==> src/rtl/koto_trig_pkg.sv <==
// Shared types and default widths for the trigger pulse shaper.
package koto_trig_pkg;

  localparam int PW_BITS_DEF  = 8;
  localparam int DT_BITS_DEF  = 16;
  localparam int CNT_BITS_DEF = 32;

  typedef enum logic [1:0] {
    ST_IDLE  = 2'd0,
    ST_PULSE = 2'd1,
    ST_DEAD  = 2'd2
  } trig_state_e;

  function automatic int max_int(input int a, input int b);
    return (a > b) ? a : b;
  endfunction

endpackage

==> src/rtl/sat_counter.sv <==
// Saturating up-counter with synchronous clear (clear beats increment).
// Latency 1 cycle from i_inc/i_clr to o_cnt; no backpressure.
module sat_counter
  import koto_trig_pkg::*;
#(
  parameter int W = CNT_BITS_DEF
) (
  input  logic         clk,
  input  logic         rst_n,
  input  logic         i_inc,
  input  logic         i_clr,
  output logic [W-1:0] o_cnt
);

  localparam logic [W-1:0] ONE = {{(W-1){1'b0}}, 1'b1};

  logic [W-1:0] r_cnt;

  always_ff @(posedge clk or negedge rst_n) begin
    if (!rst_n) begin
      r_cnt <= '0;
    end else if (i_clr) begin
      r_cnt <= '0;
    end else if (i_inc && (r_cnt != '1)) begin
      r_cnt <= r_cnt + ONE;
    end
  end

  assign o_cnt = r_cnt;

endmodule

==> src/rtl/trig_pulse_shaper.sv <==
// Edge-to-pulse shaper: IDLE->PULSE(W)->DEAD(D), outputs registered (1 cycle after accept), no backpressure.
// Veto input is honoured only when TRIG_SHAPER_VETO_EN is defined.
module trig_pulse_shaper
  import koto_trig_pkg::*;
#(
  parameter int PW_BITS  = PW_BITS_DEF,
  parameter int DT_BITS  = DT_BITS_DEF,
  parameter int CNT_BITS = CNT_BITS_DEF
) (
  input  logic                clk,
  input  logic                rst_n,
  input  logic                edge_in,
  input  logic                enable,
  input  logic                veto,
  input  logic [PW_BITS-1:0]  pulse_width,
  input  logic [DT_BITS-1:0]  dead_time,
  input  logic                cnt_clear,
  output logic                trig_out,
  output logic                busy,
  output logic                accept_strobe,
  output logic [CNT_BITS-1:0] accept_cnt,
  output logic [CNT_BITS-1:0] reject_cnt
);

  localparam int TW = max_int(PW_BITS, DT_BITS);
  localparam logic [TW-1:0] T_ONE = TW'(1);

  trig_state_e         r_state;
  logic [TW-1:0]       r_tmr;
  logic [DT_BITS-1:0]  r_dt;
  logic                r_trig;
  logic                r_busy;
  logic                r_strobe;

  logic                w_veto;
  logic                w_accept;
  logic                w_reject;
  logic [TW-1:0]       w_pw_eff;

`ifdef TRIG_SHAPER_VETO_EN
  assign w_veto = veto;
`else
  logic w_veto_unused;
  assign w_veto_unused = veto;
  assign w_veto        = 1'b0;
`endif

  assign w_accept = (r_state == ST_IDLE) && edge_in && enable && !w_veto;
  assign w_reject = edge_in && enable && !w_accept;
  // A zero width still produces a single-cycle pulse.
  assign w_pw_eff = (pulse_width == '0) ? T_ONE : TW'(pulse_width);

  // r_tmr holds the cycles left in the current state, including the present one.
  always_ff @(posedge clk or negedge rst_n) begin
    if (!rst_n) begin
      r_state  <= ST_IDLE;
      r_tmr    <= '0;
      r_dt     <= '0;
      r_trig   <= 1'b0;
      r_busy   <= 1'b0;
      r_strobe <= 1'b0;
    end else begin
      r_strobe <= w_accept;
      case (r_state)
        ST_IDLE: begin
          if (w_accept) begin
            r_state <= ST_PULSE;
            r_tmr   <= w_pw_eff;
            r_dt    <= dead_time;
            r_trig  <= 1'b1;
            r_busy  <= 1'b1;
          end
        end
        ST_PULSE: begin
          if (r_tmr == T_ONE) begin
            r_trig <= 1'b0;
            if (r_dt == '0) begin
              r_state <= ST_IDLE;
              r_busy  <= 1'b0;
            end else begin
              r_state <= ST_DEAD;
              r_tmr   <= TW'(r_dt);
            end
          end else begin
            r_tmr <= r_tmr - T_ONE;
          end
        end
        ST_DEAD: begin
          if (r_tmr == T_ONE) begin
            r_state <= ST_IDLE;
            r_busy  <= 1'b0;
          end else begin
            r_tmr <= r_tmr - T_ONE;
          end
        end
        default: begin
          r_state <= ST_IDLE;
          r_trig  <= 1'b0;
          r_busy  <= 1'b0;
        end
      endcase
    end
  end

  sat_counter #(.W(CNT_BITS)) u_accept_cnt (
    .clk   (clk),
    .rst_n (rst_n),
    .i_inc (w_accept),
    .i_clr (cnt_clear),
    .o_cnt (accept_cnt)
  );

  sat_counter #(.W(CNT_BITS)) u_reject_cnt (
    .clk   (clk),
    .rst_n (rst_n),
    .i_inc (w_reject),
    .i_clr (cnt_clear),
    .o_cnt (reject_cnt)
  );

  assign trig_out      = r_trig;
  assign busy          = r_busy;
  assign accept_strobe = r_strobe;

endmodule
==> config.mk <==
export PLATFORM = asap7
export DESIGN_NAME = trig_pulse_shaper
export DESIGN_NICKNAME = d
export VERILOG_FILES = /design/src/rtl/koto_trig_pkg.sv /design/src/rtl/sat_counter.sv /design/src/rtl/trig_pulse_shaper.sv
export SDC_FILE = /design/constraint.sdc
export NUM_CORES = 1
export LEC_CHECK = 0
export ABC_AREA = 0
export BUFFER_PORTS_ARGS = -buffer_cell BUFx2_ASAP7_75t_R
export CAP_MARGIN = 10
export CELL_PAD_IN_SITES_DETAIL_PLACEMENT = 1
export CELL_PAD_IN_SITES_GLOBAL_PLACEMENT = 1
export CORE_UTILIZATION = 47
export CORNER = BC
export DETAILED_ROUTE_END_ITERATION = 8
export HOLD_SLACK_MARGIN = 3.0
export PLACE_DENSITY_LB_ADDON = 0.1
export SLEW_MARGIN = 20
export SYNTH_ARGS = -nofsm -noshare
export SYNTH_HDL_FRONTEND = slang
export SYNTH_HIERARCHICAL = 1
export SYNTH_MINIMUM_KEEP_SIZE = 0
export SYNTH_SLANG_ARGS = --single-unit
==> constraint.sdc <==
# times in ps, capacitances in fF
create_clock -name clk -period 700 [get_ports clk]
set_clock_uncertainty 5 [all_clocks]
set_input_delay 140 -clock clk [delete_from_list [all_inputs] [get_ports clk]]
set_output_delay 140 -clock clk [all_outputs]
set_load 0.5 [all_outputs]
# After elaboration in Yosys (flattened, before gate mapping)
# Index checks and enable logic that the tools add are counted.
[totals]
regBits = 101
in_bits = 30
elab_cells = 62
[op_classes]
addsub = 3
n_eq_ne = 11
muxes = 21
bitwise = 1
n_reduce_logical = 18
[op_table]
columns = ["operator", "count"]
rows = [
  ["$mux 32", 4],
  ["$add 32x1->32 const B", 2],
  ["$mux 16", 4],
  ["$ne 32x32->1 const B", 2],
  ["$pmux 16 s3", 1],
  ["$eq 16x1->1 const B", 1],
  ["$logic_not 16->1", 1],
  ["$sub 16x1->16 const B", 1],
  ["$logic_not 8->1", 1],
  ["$mux 2", 4],
  ["$mux 8", 1],
  ["$ne 2x2->1 const B", 4],
  ["$reduce_and 4->1", 2],
  ["$logic_and 1x1->1", 6],
  ["$pmux 1 s3", 2],
  ["$pmux 2 s3", 1],
  ["$reduce_and 3->1", 2],
  ["$mux 1", 4],
  ["$reduce_bool 2->1", 2],
  ["$ne 3x3->1 const B", 1],
  ["$reduce_bool 3->1", 1],
  ["$eq 2x1->1 const B", 1],
  ["$eq 2x2->1 const B", 1],
  ["$logic_not 2->1", 1],
  ["4 further kinds", 4],
]

# Depth between registers and ports, before layout
# Gate-level depths: netlist of the first run.
[logic_depth]
depth_word = 8
mapped_depth = 10

# Modules after synthesis
# Netlist of the first run, hierarchy kept.
[modules_own_cells]
columns = ["module", "n_inst", "cells_per_inst", "area_per_inst_um2", "seq_area_each_um2"]
rows = [
  ["sat_counter", 2, 218, 29.816, 12.131],
  ["trig_pulse_shaper", 1, 225, 32.018, 14.026],
]

# Least setup slack after synthesis of the first run
# Ideal clock, no wire load.
[synth_path]
kind = "input port to flip-flop"
from = "in edge_in"
to = "reg u_accept_cnt.r_cnt[20], in the netlist u_accept_cnt/o_cnt[20]"
setup_ps = 14.6
arrival_ps = 306.6
setup_slack_ps = 373.8
cell_stages = 8
cell_sequence = "AND3x1 > BUFx3 > BUFx2 > INVx1 > AO31x2 > BUFx2 > OA21x2 > OA21x2"
[synth_between]
elab_chain_cells = 4
[synth_rtl]
columns = ["element", "line_no", "rtl"]
rows = [
  ["start: declaration", "trig_pulse_shaper.sv:12", "input logic edge_in,"],
  ["$logic_and 1x1->1 (2 in series)", "trig_pulse_shaper.sv:48", "assign w_accept = (r_state == ST_IDLE) && edge_in && enable && !w_veto;"],
  ["via w_accept", "trig_pulse_shaper.sv:36", "logic w_accept;"],
  ["$logic_and 1x1->1", "sat_counter.sv:24", "end else if (i_inc && (r_cnt != '1)) begin"],
  ["$reduce_bool 2->1 (no source line)", "n/a", ""],
  ["end signal: assignment", "sat_counter.sv:25", "r_cnt <= r_cnt + ONE;"],
  ["end: declaration", "sat_counter.sv:17", "logic [W-1:0] r_cnt;"],
]
# The timed path passes the listed nets, and every way through them passes these cells.
# A chain may end at the register's enable or synchronous reset.

# Worst setup path after layout of the first run
[layout_path]
from = "in edge_in"
to = "reg u_accept_cnt.r_cnt[9], in the netlist u_accept_cnt/o_cnt[9]"
[layout_between]
elab_chain_cells = 4
[layout_rtl]
columns = ["element", "line_no"]
rows = [
  ["$logic_and 1x1->1 (2 in series)", "trig_pulse_shaper.sv:48"],
  ["$logic_and 1x1->1", "sat_counter.sv:24"],
  ["$reduce_bool 2->1 (no source line)", "n/a"],
]
# No other way between the ends.

==> results of run 1 <==
==> cell type report <==
type,count,area [µm²]
Timing Repair Buffer,99,7.28
Tie cell,101,4.42
Clock inverter,6,1.04
Inverter,104,4.55
Tap cell,102,2.97
Clock buffer,10,1.15
Sequential cell,101,38.3
Fill cell,1416,86.0
Multi-Input combinational cell,426,46.2
==> path summary, 6_finish.rpt <==
kind                                        start                     end  depth (start not counted)
max                                       edge_in   u_accept_cnt/o_cnt[9]                          6
min                        u_accept_cnt/o_cnt[21]  u_accept_cnt/o_cnt[21]                          1
min in group asynchronous                   rst_n  u_reject_cnt/o_cnt[19]                          1
max reg2reg                            r_state[1]  u_accept_cnt/o_cnt[10]                          6
max in group asynchronous                   rst_n                r_tmr[7]                          2
min reg2reg                u_accept_cnt/o_cnt[21]  u_accept_cnt/o_cnt[21]                          1
==> power by group <==
group | switching, µW | internal (µW) | leakage, µW
Clock | 84.3 | 48.0 | 0.00141
Sequential | 48.2 | 208 | 0.0106
Combinational | 99.3 | 113 | 0.0377
Total | 232 | 368 | 0.0497
==> per-stage QoR <==
step                      std cells  total power (µW)
after floorplan                 759               443
final                           949               600
after global placement          933               468
after global routing            949               620
after CTS                       949               600
after detailed placement        933               472
==> kinds of logic after synthesis <==
family                    count (synthesis)
other                                     3
AOI/OAI and AO/OA                       194
xor gates and xnor gates                  7
and+or+nand+nor                         225
DFF                                     101
buffers and inverters                   131
==> per-layer routing <==
metal,GRT usage [%],share of wire (%),vias up
M7,0,0,-
M3,20.8,50,347
M5,2.76,3.2,0
M4,2.59,6.9,76
M6,0,0,0
M2,23.4,39,4071
M1,-,-,2626
==> Yosys cell counts, drive strengths merged, types with 10 or more instances <==
cell type  instances  area [µm²]
OAI21             10        1.17
AND2              14        1.22
NOR2              43        3.76
OA211             12        1.40
OR3               35        3.11
BUF               27        2.52
OR5               16        1.87
AOI221            18        3.67
OR4               32        3.27
AND3              20        1.76
DFFASRHQN        101        38.3
AND4              12        1.25
AOI21             17        1.98
OA21              27        2.76
AO21              78        6.91
INV              104        4.55
OR2               25        2.25
NAND2             14        1.34
==> flip-flops by register name (all words and copies together), names as in the netlist <==
signal and flops:
busy 1, r_dt 16, r_tmr 16, u_accept_cnt/o_cnt 32, accept_strobe 1, r_state 2
u_reject_cnt/o_cnt 32, trig_out 1
==> cells in the final DEF, fill, tap and decap left out, types with 6 or more instances in the layout <==
cell and instances:
OR5x1_ASAP7_75t_R 16, OA21x2_ASAP7_75t_R 27, AND4x1_ASAP7_75t_R 10, NOR3x1_ASAP7_75t_R 6, OA211x2_ASAP7_75t_R 12, AOI221x1_ASAP7_75t_R 18, AOI21x1_ASAP7_75t_R 17, AND3x1_ASAP7_75t_R 19
OR4x1_ASAP7_75t_R 32, AO21x2_ASAP7_75t_R 6, AO21x1_ASAP7_75t_R 72, BUFx4_ASAP7_75t_R 9, XNOR2x2_ASAP7_75t_R 6, TIEHIx1_ASAP7_75t_R 101, OR2x2_ASAP7_75t_R 23, BUFx2_ASAP7_75t_R 95
AND2x2_ASAP7_75t_R 14, DFFASRHQNx1_ASAP7_75t_R 101, NAND2x1_ASAP7_75t_R 12, OR3x1_ASAP7_75t_R 32, AND5x1_ASAP7_75t_R 7, NOR2x1_ASAP7_75t_R 43, OAI21x1_ASAP7_75t_R 10, AOI211x1_ASAP7_75t_R 6
INVx1_ASAP7_75t_R 104
==> impl_results.md, run 1 <==
* Worst-margin pin slew at just under 200 ps
* Least setup slack across all paths after layout at ~360 ps
* Number of setup buffers added after CTS at 0
* Final Critical Period at between 300 and 400 ps
* Required time at the endpoint of the critical path at about 730 ps
* Length of routed M3 wiring at between 1000 and 1500 µm
* Synth warn at 34
* Final standard cell utilization of the core at a little under three fifths
* Area fraction in and, or, nand and nor cells after synthesis at 23.9%
* Final-layout worst hold slack at between 40 and 50 ps
* Die boundary width at around 16 µm
* Estimated wirelength of the detail-placed design at between 1500 and 2000 µm
* Cell breakdown of the critical path: BUFx2 -> AND3x1 -> INVx1 -> AO31x2 -> OR4x1 -> AOI211x1
* Critical path capture point type: flop
* Master of the slowest instance on the critical path: AND3x1_ASAP7_75t_R
* Area of all placed cells without fillers at ~110 µm²
* Register-to-register path setup slack at roughly 380 ps
* Dominant combinational cell family by area after synthesis: compound AO/OA/AOI/OAI gates
* Clock tree from TritonCTS: done
* Total CTS buffers at 9
* Fraction of final layout cells with drive strength greater than 1 at 26.9%
* Mapped Cells at around 660
* CTS H-Tree Depth at 3
* Placeable core region at ~190 µm²
* Area added between synthesis and finish at 15.5%
* Clock sink count at about 100
* Post-Route WL at 2150 µm
* Global placer's final weighted congestion at 0.563
* Clk Tree Root Cell: BUFx4_ASAP7_75t_R
* Largest delay share family, worst path: simple AND/OR/NAND/NOR gates
* Global-route congestion overflow total at 0
* Post-synthesis instance area at between 90 and 100 µm²
* Insertion delay to the later sink of the worst-skew pair at around 53 ps
* Total count of hold-check failures in the final report at 0
* Number of nets in the final layout at 872
* Critical path buffer and inverter count at 2
* Average cell area after synthesis at approximately 0.14 µm²
* Critical path class: in -> reg
* Residual antenna-violating net count after detailed routing at 0
* Area fraction in compound gates after synthesis at between 20% and 30%
* Number of antenna repair diodes at 0
* Power density normalized to cell area at about 5700 nW/µm²
* Number of storage elements in the synthesis netlist at just over 100
* Synthesized-area fraction occupied by adder cells at 0%
* Run status: completed
* Lkg Pwr at slightly below 0.05 µW
* Maximum count of clock buffers along a single path at 2
* GRT Resource Usage Total at around a tenth
* Highest Clock Rate at 2980 MHz
* Amount of wire on M4 after detailed routing at about 150 µm
* Max rail drop VDD at between 0.002 and 0.0025 V
* Initial standard-cell utilization of the core at 47.8%
* Wire length of the first global-routing pass at 3450 µm
* Number of library cell types mapped by synthesis at 45
* Sequential area share after synthesis at 41.8%
* # resized after CTS at 0
* Most common flop cell mapped by yosys: DFFASRHQNx1_ASAP7_75t_R
* Max-slew headroom at the worst pin at between 30% and 40%
* Standard cell area after detailed placement at 104 µm²
* Vias in the first global route at slightly below 7000
* M2 Wirelength at between 800 and 900 µm
* Drt first-iter violations at 141
* XOR/XNOR share of the synthesized area at ~1.2%
* Max-cap violations at 0
* Count of buffers inserted at the top-level ports at 95
* Slowest cell delay on critical path at a little under 70 ps
* Largest net degree at the start of global routing at 53
* Setup TNS at 0 ps
* Tcrit/Tclk final at between 40% and 50%
* Slew Limit Fails at 0
* Worst hold-check path type: reg -> reg
* Final number of setup-violating endpoints at 0
* Area enclosed by the die boundary at 255 µm²
* Arrival @ worst endpoint at approximately 370 ps
* Initial DRT Pass Iterations at 4
* Average wire per cell in the routed design at between 2 and 2.5 µm
* Post-synthesis async set-or-reset flop share at 100%
* Die span in y at around 16 µm
* Number of vias in the routed layout at 7120
* Post-detailed-route via-to-cell ratio at between 7 and 8
* Worst slack after detailed placement at roughly 310 ps
* Unrepaired setup endpoints after global routing: false
* Max Fanout on Critical Path at 23
* Post-cts hold buffer count at 0
* Clock-pin slew on the worst setup and hold paths at about 24 ps
* Critical path startpoint category: primary input
* Row Count at 51
* Number of remaining DRC errors at 0
* IO Pins at 97
No activity file was read; power rests on OpenSTA's default activity.
==> inputs of run 2 (changes only) <==
- ABC_AREA: 0 -> 1
- clock period: 700 -> 330 ps (I/O delays scaled with it)
==> run 2 against run 1 <==
Compared with the run above:
- utilization fell by 1.2 points
- cell count rose by 31%
- register-to-register slack lost 340 ps
- global-route usage decreased by 0.34 points
- worst hold slack got worse by 25 ps
- sequential power is 33% higher
- flip-flop and latch count unchanged
- first-iteration DRC count down 23%
- worst setup slack lost 330 ps
- design area grew 27%
- critical path type is now reg -> reg
- largest power group unchanged
==> impl_results.md, run 2 <==
* GR M3 Demand/Resource at 20.9% (was 20.8%)
* Max-cap violations at 0 (unchanged)
* Average wire per cell in the routed design at 2.06 µm (was 2.26 µm)
* Critical path capture point type: flop (unchanged)
* Total count of hold-check failures in the final report at 0 (unchanged)
* Total CTS buffers at 9 (unchanged)
* Post-synthesis instance area at 119 µm² (was 91.7 µm²)
* Number of storage elements in the synthesis netlist at 101 (unchanged)
* Count of buffers inserted at the top-level ports at 95 (unchanged)
* Unrepaired setup endpoints after global routing: false (unchanged)
* Max rail drop VDD at 0.00214 V (was 0.00208 V)
* Most area-consuming cells after synthesis: DFFASRHQNx1_ASAP7_75t_R, NAND2x1_ASAP7_75t_R, NOR2x1_ASAP7_75t_R (was DFFASRHQNx1_ASAP7_75t_R, AO21x1_ASAP7_75t_R, INVx1_ASAP7_75t_R)
* Residual antenna-violating net count after detailed routing at 0 (unchanged)
* Portion of total power attributed to the clock network at 38.0% (was 22.1%)
* Filler Cell Count at 1859 (was 1416)
* Placeable core region at 249 µm² (was 192 µm²)
* Final Critical Period at approximately 300 ps
* Post-Route WL at 2570 µm (was 2150 µm)
* Global placer's final weighted congestion at 0.549 (was 0.563)
* Least setup slack across all paths after layout at 35.9 ps (was 364 ps)
* Most frequent cell after synthesis: NAND2x1_ASAP7_75t_R (was INVx1_ASAP7_75t_R)
* Number of vias in the routed layout at 8328 (was 7120)
* Mapped Cells at 941 (was 661)
* Run status: completed (unchanged)
* Setup TNS at 0 ps (unchanged)
* Fraction of final layout cells with drive strength greater than 1 at 17.3% (was 26.9%)
* Estimated wirelength of the detail-placed design at 2000 µm (was 1570 µm)
* Post-synthesis async set-or-reset flop share at 100% (unchanged)
* Clk Tree Root Cell: BUFx4_ASAP7_75t_R (unchanged)
* Critical path startpoint category: flop (was primary input)
* Insertion delay to the later sink of the worst-skew pair at 53 ps (about the same)
* Worst hold-check path type: in -> async (was reg -> reg)
* Required time at the endpoint of the critical path at 363 ps (was 732 ps)
* Power density normalized to cell area at 5510 nW/µm² (was 5670 nW/µm²)
* Post-detailed-route via-to-cell ratio at 6.68 (was 7.50)
* Most common flop cell mapped by yosys: DFFASRHQNx1_ASAP7_75t_R (unchanged)
* Worst-margin pin slew at 101 ps (was 194 ps)
* Wire length of the first global-routing pass at 4090 µm (was 3450 µm)
* Synth warn at 34 (unchanged)
* Average cell area after synthesis at 0.127 µm² (was 0.139 µm²)
* Maximum count of clock buffers along a single path at 2 (unchanged)
* Net switching fraction of the power at 37.1% (was 38.6%)
* Arrival @ worst endpoint at 327 ps (was 368 ps)
* CTS H-Tree Depth at 3 (unchanged)
* Area added between synthesis and finish at 12.7% (was 15.5%)
* Critical path class: reg -> reg (was in -> reg)
* Clock sink count at 101 (unchanged)
* Number of placed instances, taps included at 1231 (was 933)
* Area enclosed by the die boundary at 321 µm² (was 255 µm²)
* M4 layer usage reported by global route at 1.92% (was 2.59%)
* Post-cts hold buffer count at 0 (unchanged)
* Clock-pin slew on the worst setup and hold paths at 27 ps (was 24 ps)
* Share of power burned in registers at 46.1% (was 42.6%)
* Drt first-iter violations at 109 (was 141)
* Leading cell types in the layout, fill and taps excluded: NAND2x1_ASAP7_75t_R, NOR2x1_ASAP7_75t_R, INVx1_ASAP7_75t_R, OAI21x1_ASAP7_75t_R (was INVx1_ASAP7_75t_R, DFFASRHQNx1_ASAP7_75t_R, TIEHIx1_ASAP7_75t_R, BUFx2_ASAP7_75t_R, AO21x1_ASAP7_75t_R)
* Register-to-register path setup slack at 36 ps (was 377 ps)
* Number of antenna repair diodes at 0 (unchanged)
* Synth top area share at 32.2% (was 41.8%)
* Grt peak-use layer: M2 (unchanged)
* Slew Limit Fails at 0 (unchanged)
* Standard cell area after detailed placement at 132 µm² (was 104 µm²)
* Die boundary width at 17.9 µm (was 16.0 µm)
* Initial standard-cell utilization of the core at 47.9% (was 47.8%)
* Lkg Pwr at 0.0689 µW (was 0.0497 µW)
* Initial DRT Pass Iterations at 3 (was 4)
* Final number of setup-violating endpoints at 0 (unchanged)
* Most common cell after layout, fill and taps aside: NAND2x1_ASAP7_75t_R (was INVx1_ASAP7_75t_R)
* Worst slack after detailed placement at 45.5 ps (was 314 ps)
* Highest Clock Rate at about 3400 MHz
* GRT Resource Usage Total at 9.80% (was 10.1%)
* Largest area contributor in the synthesized netlist: DFFASRHQNx1_ASAP7_75t_R (unchanged)
* IO Pins at 97 (unchanged)
* Area of all placed cells without fillers at 134 µm² (was 106 µm²)
* Max Fanout on Critical Path at 19 (was 23)
* Vias in the first global route at 8069 (was 6906)
* Row Count at 58 (was 51)
* Ranking of synthesized cells by instance count: NAND2x1_ASAP7_75t_R, NOR2x1_ASAP7_75t_R, INVx1_ASAP7_75t_R (was INVx1_ASAP7_75t_R, DFFASRHQNx1_ASAP7_75t_R, AO21x1_ASAP7_75t_R)
* Number of setup buffers added after CTS at 0 (unchanged)
* Sequential area share after synthesis at 32.2% (was 41.8%)
* Die span in y at 17.9 µm (was 16.0 µm)
* Global-route congestion overflow total at 0 (unchanged)
* Internal power at 465 µW (was 368 µW)
* Non-filler cells, final at 1247 (was 949)
* Switching Power at 274 µW (was 232 µW)
* Routing usage on M2 at 22.7% (was 23.4%)
* Tcrit/Tclk final at approximately nine tenths
* Number of remaining DRC errors at 0 (unchanged)
* Number of nets in the final layout at 1156 (was 872)
* Number of library cell types mapped by synthesis at 32 (was 45)
* Final standard cell utilization of the core at 54.0% (was 55.2%)
* Max-slew headroom at the worst pin at 68.3% (was 39.3%)
* Part of the power in combinational logic at 16.0% (was 35.3%)
* # resized after CTS at 0 (unchanged)
* Largest net degree at the start of global routing at 57 (was 53)
* Clock tree from TritonCTS: done (unchanged)
-- run 2: cell types whose count changed after synthesis, sizes merged, moves of 12 or more --
cell	change
AOI221	-18
OR2	-22
NAND3	+77
OA211	-12
OR3	-32
NAND2	+172
OAI21	+94
NOR2	+126
OR5	-16
XOR2	+12
AOI21	+15
AO21	-50
OR4	-30
INV	+24
-- run 2: power groups by stage --
stage	clock [µW]	sequential, µW	combinational (µW)
finish	281	341	118
global placement	0	351	118
CTS	284	341	118
global route	297	342	125
floorplan	0	346	89.2
detailed placement	0	351	118
-- run 2: final timing paths --
check / from / to / cells after the start
max: u_reject_cnt/o_cnt[0] / u_reject_cnt/o_cnt[10] / 9
min: rst_n / u_accept_cnt/o_cnt[0] / 1
max reg2reg: u_reject_cnt/o_cnt[0] / u_reject_cnt/o_cnt[10] / 9
min reg2reg: trig_out / trig_out / 1
max in group asynchronous: rst_n / u_reject_cnt/o_cnt[16] / 2
min in group clk: dead_time[2] / r_dt[2] / 2
-- run 2: cell type report --
class | count | area [µm²] | area share [%]
clock buffer | 11 | 1.22 | 0.912
tap | 116 | 3.38 | 2.52
timing repair buffer | 106 | 8.12 | 6.05
inverter | 128 | 5.88 | 4.38
clock inverter | 5 | 0.700 | 0.521
multi-input combinational | 679 | 72.2 | 53.8
tie | 101 | 4.42 | 3.29
sequential | 101 | 38.3 | 28.5
-- run 2: per-stage QoR --
step | total power (µW) | hold slack, ps
global placement | 468 | 34.8
floorplan | 436 | 33.3
CTS | 743 | 17.6
global route | 763 | 15.6
detailed placement | 469 | 35.4
finish | 739 | 17.3
-- run 2: kinds of logic after synthesis --
kind of cell,Yosys count,share of synthesized area [%]
XOR/XNOR,13,1.75
flip-flops,101,32.2
buffers and inverters,158,7.07
AO/OA/AOI/OAI,188,17.7
other,3,0.110
AND/OR/NAND/NOR,478,41.2
-- run 2: per-layer routing --
metal / vias up / share of wire, % / wire length [µm]
M7: - / 0 / 0
M6: 0 / 0 / 0
M5: 0 / 2.7 / 70
M4: 70 / 4.6 / 119
M3: 255 / 52 / 1330
M2: 4765 / 41 / 1050
M1: 3238 / - / -
-- run 2: critical path: stages, from the launching register on --
cell and delay (ps):
DFFASRHQNx1_ASAP7_75t_R 60, NOR2x1_ASAP7_75t_R 27, NAND2x2_ASAP7_75t_R 27, NOR2x2_ASAP7_75t_R 25
NAND2x2_ASAP7_75t_R 24, OAI21x1_ASAP7_75t_R 17, BUFx3_ASAP7_75t_R 34, INVx1_ASAP7_75t_R 28
NAND2x1_ASAP7_75t_R 11, AOI21x1_ASAP7_75t_R 9
